===== src/rtl/pipe_pkg.sv =====
// Shared types and default widths for the skid-buffered pipeline register.
package pipe_pkg;

  // Occupancy of the two-entry buffer: nothing, main only, main plus skid.
  typedef enum logic [1:0] {
    EMPTY = 2'd0,
    BUSY  = 2'd1,
    FULL  = 2'd2
  } state_t;

  localparam int DEF_DATA_W = 32;
  localparam int DEF_CTRL_W = 8;
  localparam int DEF_CNT_W  = 16;

endpackage


===== src/rtl/sat_counter.sv =====
// Saturating up-counter with synchronous clear; clear wins over increment.
module sat_counter #(
  parameter int W = 16
) (
  input  logic         clk,
  input  logic         rst_n,
  input  logic         inc,
  input  logic         clr,
  output logic [W-1:0] cnt
);

  // Count up on inc, stick at all-ones, zero on clr.
  always_ff @(posedge clk or negedge rst_n) begin
    if (!rst_n)                  cnt <= '0;
    else if (clr)                cnt <= '0;
    else if (inc && cnt != '1)   cnt <= cnt + W'(1);
  end

endmodule


===== src/rtl/pipe_skid_reg.sv =====
// Pipeline register with a skid entry so in_ready is a pure flop decode,
// breaking the combinational out_ready -> in_ready path. Includes a
// saturating count of downstream back-pressure cycles.
module pipe_skid_reg
  import pipe_pkg::*;
#(
  parameter int DATA_W = DEF_DATA_W,
  parameter int CTRL_W = DEF_CTRL_W,
  parameter int CNT_W  = DEF_CNT_W
) (
  input  logic              clk,
  input  logic              rst_n,
  input  logic              flush,
  input  logic              in_valid,
  output logic              in_ready,
  input  logic [DATA_W-1:0] in_data,
  input  logic [CTRL_W-1:0] in_ctrl,
  output logic              out_valid,
  input  logic              out_ready,
  output logic [DATA_W-1:0] out_data,
  output logic [CTRL_W-1:0] out_ctrl,
  input  logic              cnt_clr,
  output logic [CNT_W-1:0]  stall_cnt
);

  typedef struct packed {
    logic [CTRL_W-1:0] ctrl;
    logic [DATA_W-1:0] data;
  } beat_t;

  state_t state;
  beat_t  main_q, skid_q, in_beat;
  logic   in_fire, out_fire;

  assign in_beat   = {in_ctrl, in_data};
  assign in_ready  = (state != FULL);
  assign out_valid = (state != EMPTY);
  assign in_fire   = in_valid & in_ready;
  assign out_fire  = out_valid & out_ready;

  // Bubbles carry no control: main may hold a stale beat after draining.
  assign out_data = out_valid ? main_q.data : '0;
  assign out_ctrl = out_valid ? main_q.ctrl : '0;

  // Occupancy FSM and the two storage entries; flush overrides any transfer.
  always_ff @(posedge clk or negedge rst_n) begin
    if (!rst_n) begin
      state  <= EMPTY;
      main_q <= '0;
      skid_q <= '0;
    end else if (flush) begin
      state  <= EMPTY;
      main_q <= '0;
      skid_q <= '0;
    end else begin
      case (state)
        EMPTY: begin
          if (in_fire) begin
            main_q <= in_beat;
            state  <= BUSY;
          end
        end
        BUSY: begin
          case ({in_fire, out_fire})
            2'b11:   main_q <= in_beat;
            2'b10: begin
              skid_q <= in_beat;
              state  <= FULL;
            end
            2'b01:   state <= EMPTY;
            default: ;
          endcase
        end
        FULL: begin
          if (out_fire) begin
            main_q <= skid_q;
            state  <= BUSY;
          end
        end
        default: state <= EMPTY;
      endcase
    end
  end

  sat_counter #(.W(CNT_W)) u_stall_cnt (
    .clk   (clk),
    .rst_n (rst_n),
    .inc   (out_valid & ~out_ready),
    .clr   (cnt_clr),
    .cnt   (stall_cnt)
  );

endmodule


===== config.mk =====
export PLATFORM = asap7
export DESIGN_NAME = pipe_skid_reg
export DESIGN_NICKNAME = d
export VERILOG_FILES = /design/src/rtl/pipe_pkg.sv /design/src/rtl/sat_counter.sv /design/src/rtl/pipe_skid_reg.sv
export SDC_FILE = /design/constraint.sdc
export NUM_CORES = 1
export LEC_CHECK = 0
export BUFFER_PORTS_ARGS = -buffer_cell BUFx2_ASAP7_75t_R
export CAP_MARGIN = 5
export CORE_MARGIN = 1
export CORE_UTILIZATION = 55
export CORNER = TC
export DETAILED_ROUTE_END_ITERATION = 12
export PLACE_DENSITY = 0.81
export SLEW_MARGIN = 20
export SYNTH_ARGS = -nofsm -noshare
export SYNTH_HDL_FRONTEND = slang
export SYNTH_SLANG_ARGS = --single-unit

===== constraint.sdc =====
# times in ps, capacitances in fF
create_clock -name clk -period 720 [get_ports clk]
set_clock_uncertainty 5 [all_clocks]
set_input_delay 72 -clock clk [delete_from_list [all_inputs] [get_ports clk]]
set_output_delay 72 -clock clk [all_outputs]
set_load 1 [all_outputs]

==> results of run 1 <==
worst max-delay path, stage by stage, from the launching register on:
cell and delay, ps:
DFFASRHQNx1 63, BUFx3 51, AND2x2 135, NOR2x1 41, BUFx2 31
worst paths after layout:
kind | from | end | slack, ps | cells after the start
min in group clk | cnt_clr | u_stall_cnt.cnt[15] | 17 | 2
max reg2reg | state[1] | u_stall_cnt.cnt[0] | 279 | 6
min | rst_n | u_stall_cnt.cnt[9] | 10 | 1
max | state[1] | out_data[31] | 242 | 4
max in group asynchronous | rst_n | skid_q[35] | 552 | 2
min reg2reg | main_q[32] | main_q[32] | 52 | 1
kinds of logic (layout without fill, tap and decap cells):
kind of cell,Yosys count,count (layout),share of synthesized area
DFF,98,98,0.475
other,1,98,0.000559
and+or+nand+nor,193,193,0.220
AOI/OAI and AO/OA,150,150,0.216
xor gates and xnor gates,3,3,0.00615
buffers and inverters,113,190,0.0833
state kept, by name, indices dropped and copies added, names as in the netlist:
register	flops
u_stall_cnt.cnt	16
main_q	40
state	2
skid_q	40
power breakdown:
group	internal (mW)	switching, mW
combinational	0.0249	0.0359
clock	0.0422	0.0506
sequential	0.113	0.00848
total	0.180	0.0951
metal layers:
layer	GRT usage	routed length, um	vias up	share of wire
M6	0	0	0	0
M1	-	-	2111	-
M2	0.221	525	3119	0.34
M4	0.0267	182	68	0.12
M3	0.204	779	412	0.50
M5	0.0392	68	0	0.044
M7	0	0	-	0
final cells by class:
class	count	area [um^2]
Tap cell	86	2.51
Inverter	64	2.80
Clock inverter	1	0.0729
Clock buffer	15	1.69
Timing Repair Buffer	110	8.25
Multi-Input combinational cell	346	34.6
Fill cell	739	46.6
Sequential cell	98	37.1
Tie cell	98	4.29
through the flow:
step / std cells / power, mW / utilization
floorplan: 655 / 0.170 / -
global placement: 800 / 0.184 / 0.647
detailed placement: 800 / 0.185 / 0.647
CTS: 816 / 0.276 / 0.660
global route: 818 / 0.285 / 0.662
finish: 818 / 0.275 / 0.662
layout by cell type (no fill, tap or decap):
master	Yosys	routed
AND2x2	7	7
INVx1	64	64
BUFx8	0	2
INVx3	0	1
OA21x2	41	41
OA211x2	45	45
AOI221x1	1	1
AOI21x1	5	5
TIEHIx1	1	98
AO21x1	5	5
OR4x1	5	5
XNOR2x2	3	3
OR2x2	4	4
BUFx6f	2	2
AO221x2	0	1
OAI21x1	51	51
NOR2x1	41	41
BUFx3	0	6
BUFx10	0	1
NOR3x1	3	3
OR3x1	87	87
AND3x1	5	5
BUFx4	0	9
BUFx2	47	105
AO22x1	1	1
OR5x1	1	1
DFFASRHQNx1	98	98
NAND2x1	40	40
==> results.cfg, run 1 <==
[power_and_ir_drop]
peakVddDrop_mv = 1.52
p_per_area_nw_per_um2 = 3010
leakage_nw = 61.1

[finish]
design_area_um2 = 91.3
diodes = 0
drive_above_1_share = 0.310
nNetsFinal = 773
area_growth_pct = 16.7

[clock_tree]
ctsResizeCount = 0
ctsHoldBuffers = 0
insertion_delay_ps = 66
cts_setup_buffers = 0
cts_tree = built
cts_max_path_buffers = 2
clkTransAtPathRegs_ps = 27
cts_num_sinks = 98
numCtsBuffers = 9
clk_root_buffer_cell = BUFx4
h-tree-depth = 3

[logic_synthesis]
synth_ff_type = DFFASRHQNx1
syn_inst = 558
synth_top_area_share = 0.475
synth_area_leader_cell = DFFASRHQNx1
synth_cell_types = 23
ys.warnings.count = 1
synth.most_common_cell = DFFASRHQNx1
syn_area_per_cell_um2 = 0.140
seq_area_frac_synth = 0.475
async_flop_share = 1.00
ys_ff_latch = 98
synth_common_cells = 98 x DFFASRHQNx1, 87 x OR3x1, 64 x INVx1
synth.cell_area_um2 = 78.3
netlist_top_cells_area = DFFASRHQNx1 47%, OR3x1 9.7%, OAI21x1 7.6%

[sta]
slew_violations = 0
slew_headroom = 0.263
clock.fmax_mhz = 2090
rsz0062_at_grt = no
period_share = 0.664
setup_viol = 0
hold_viol = 0
worst_pin_slew_ps = 236
worst_slack_ps = 242
timing.hold.ws_ps = 10.4
finalCriticalPeriod_ps = 478
setup_tns_ps = 0

[routing]
first_pass_iters = 4
wirelength_um = 1560
viasPerCell = 6.98
drtIter0Drc = 187
post_drt_wl_per_cell_um = 1.90
postRouteAntennaNets = 0
drc = 0
via_count = 5710

[worst_hold_path]
hold_path.class = input port to async pin

[placed_design]
finalWeightedCongestion = 0.543
place_area_um2 = 89.3
dp_slack_ps = 286
portBuffers = 103
place_hpwl_um = 1080

[grt]
grt_pass1_vias = 5252
grt-ovfl-total = 0
grt_pass1_wl_um = 2520
grt_usage = 0.100
grt_max_degree = 65

[die]
die_h_um = 13.9
die-area_um2 = 194
start_util = 0.568
core-area_um2 = 138
rows = 43
die_w_um = 13.9
boundaryPins = 104

[status]
status = completed

[flow_run]
drv_cap = 0

[critical_path]
worstPathMaxFanout = 44
worst_ep_arrival_time_ps = 401
cp-start-kind = flop
critPathKind = flop to output pin
worstSetupEndpointType = output pin
cp.required_ps = 643
Note: power is estimated with default switching activity, not from simulation.
==> run 2: changes to the inputs <==
Clock period 720 ps to 445 ps, I/O delays scaled along.
==> results.cfg, run 2 (synthesis gave the netlist of run 1 again) <==
[finish]
area_growth_pct = 21.3
reg.largest.list = main_q (40), skid_q (40), u_stall_cnt.cnt (16)
fin_util = 0.688
nNetsFinal = 815
design_area_um2 = 94.9
mostFrequentLayoutCells = 139 x BUFx2, 98 x DFFASRHQNx1, 98 x TIEHIx1, 87 x OR3x1, 64 x INVx1
drive_above_1_share = 0.348
diodes = 0
final_common_cell = BUFx2

[placed_design]
finalWeightedCongestion = 0.545
place_area_um2 = 89.9
dp_slack_ps = 70.7
place_hpwl_um = 1100
portBuffers = 103

[sta]
slew_violations = 0
rsz0062_at_grt = no
hold_viol = 0
clock.fmax_mhz = 2330
setup_tns_ps = 0
period_share = 0.963
finalCriticalPeriod_ps = 429
setup_viol = 0
slew_headroom = 0.204
worst_pin_slew_ps = 255
worst_slack_ps = 16.4

[clock_tree]
clkTransAtPathRegs_ps = 27
clk_root_buffer_cell = BUFx4
numCtsBuffers = 9
insertion_delay_ps = 67
cts_max_path_buffers = 2
h-tree-depth = 3
ctsResizeCount = 0
cts_num_sinks = 98
cts_tree = built

[critical_path]
worstPathMaxFanout = 41
critPathKind = flop to output pin
cp.required_ps = 396
cp-start-kind = flop
worst_ep_arrival_time_ps = 379
worstSetupEndpointType = output pin

[die]
start_util = 0.568
die-area_um2 = 194
rows = 43
boundaryPins = 104
die_w_um = 13.9
core-area_um2 = 138
die_h_um = 13.9

[routing]
post_drt_wl_per_cell_um = 1.95
first_pass_iters = 4
viasPerCell = 6.99
drc = 0
wl_m3_um = 849
via_count = 6012
drtIter0Drc = 123
wl_m4_um = 205
wl_m2_um = 537
postRouteAntennaNets = 0
wirelength_um = 1670

[power_and_ir_drop]
peakVddDrop_mv = 2.39
leakage_nw = 65.4
p_per_area_nw_per_um2 = 4960

[grt]
grt_usage = 0.105
grt_max_degree = 70
grt_pass1_wl_um = 2640
grt-ovfl-total = 0
grt_pass1_vias = 5425

[worst_hold_path]
hold_path.class = input port to async pin

[flow_run]
drv_cap = 0

[status]
status = completed
-- run 2: cell types whose count changed in the layout (fill, tap and decap cells not counted), sizes merged --
cell | previous run | this run
BUF | 125 | 166
INV | 65 | 66
-- run 2: timing repair --
| action | 4_1_cts | 5_1_grt |
|---|---|---|
| setup buffers | 0 | 0 |
| endpoints found under the hold margin | 7 | 32 |
| hold buffers | 5 | 32 |
-- run 2: worst max-delay path, cell delays in order, from the launching register on --
cell and delay, ps:
DFFASRHQNx1 94, BUFx6f 40, AND2x2 29, BUFx3 79, NOR2x1 30, BUFx2 28
-- run 2: final cells by class --
cell class	count	area [um^2]
fill	726	43.0
sequential	98	37.1
multi-input combinational	346	34.6
timing repair buffer	152	11.6
tie	98	4.29
inverter	64	2.80
tap	86	2.51
clock buffer	14	1.91
clock inverter	2	0.146
-- run 2: metal layers --
metal / track usage / vias to the layer above / share of wire
M1: - / 2195 / -
M2: 0.225 / 3285 / 0.32
M3: 0.218 / 462 / 0.51
M4: 0.0318 / 70 / 0.12
M5: 0.0396 / 0 / 0.048
M6: 0 / 0 / 0
M7: 0 / - / 0
-- run 2: final timing paths --
check,from,endpoint,slack [ps],cells past startpoint
setup / recovery,state[1],out_data[28],16,5
hold / removal,rst_n,main_q[10],0.4,1
setup reg to reg,u_stall_cnt.cnt[1],u_stall_cnt.cnt[12],65,5
hold reg to reg,main_q[23],main_q[23],52,1
max in group asynchronous,rst_n,skid_q[3],314,2
min in group clk,in_ctrl[7],skid_q[39],4,2
-- run 2: per-stage QoR --
step	power (mW)	hold slack, ps	cells
3_3_place_gp	0.300	53.2	805
6_report	0.471	0.360	860
4_1_cts	0.467	0.0487	826
3_5_place_dp	0.301	53.5	805
5_1_grt	0.486	-1.75	860
2_1_floorplan	0.275	18.3	655
-- run 2: where the power goes --
| group | leakage, nW | total, mW | switching [mW] | internal, mW |
|---|---|---|---|---|
| sequential | 14.8 | 0.197 | 0.0143 | 0.182 |
| combinational | 47.9 | 0.106 | 0.0608 | 0.0452 |
| clock | 2.69 | 0.168 | 0.0852 | 0.0833 |
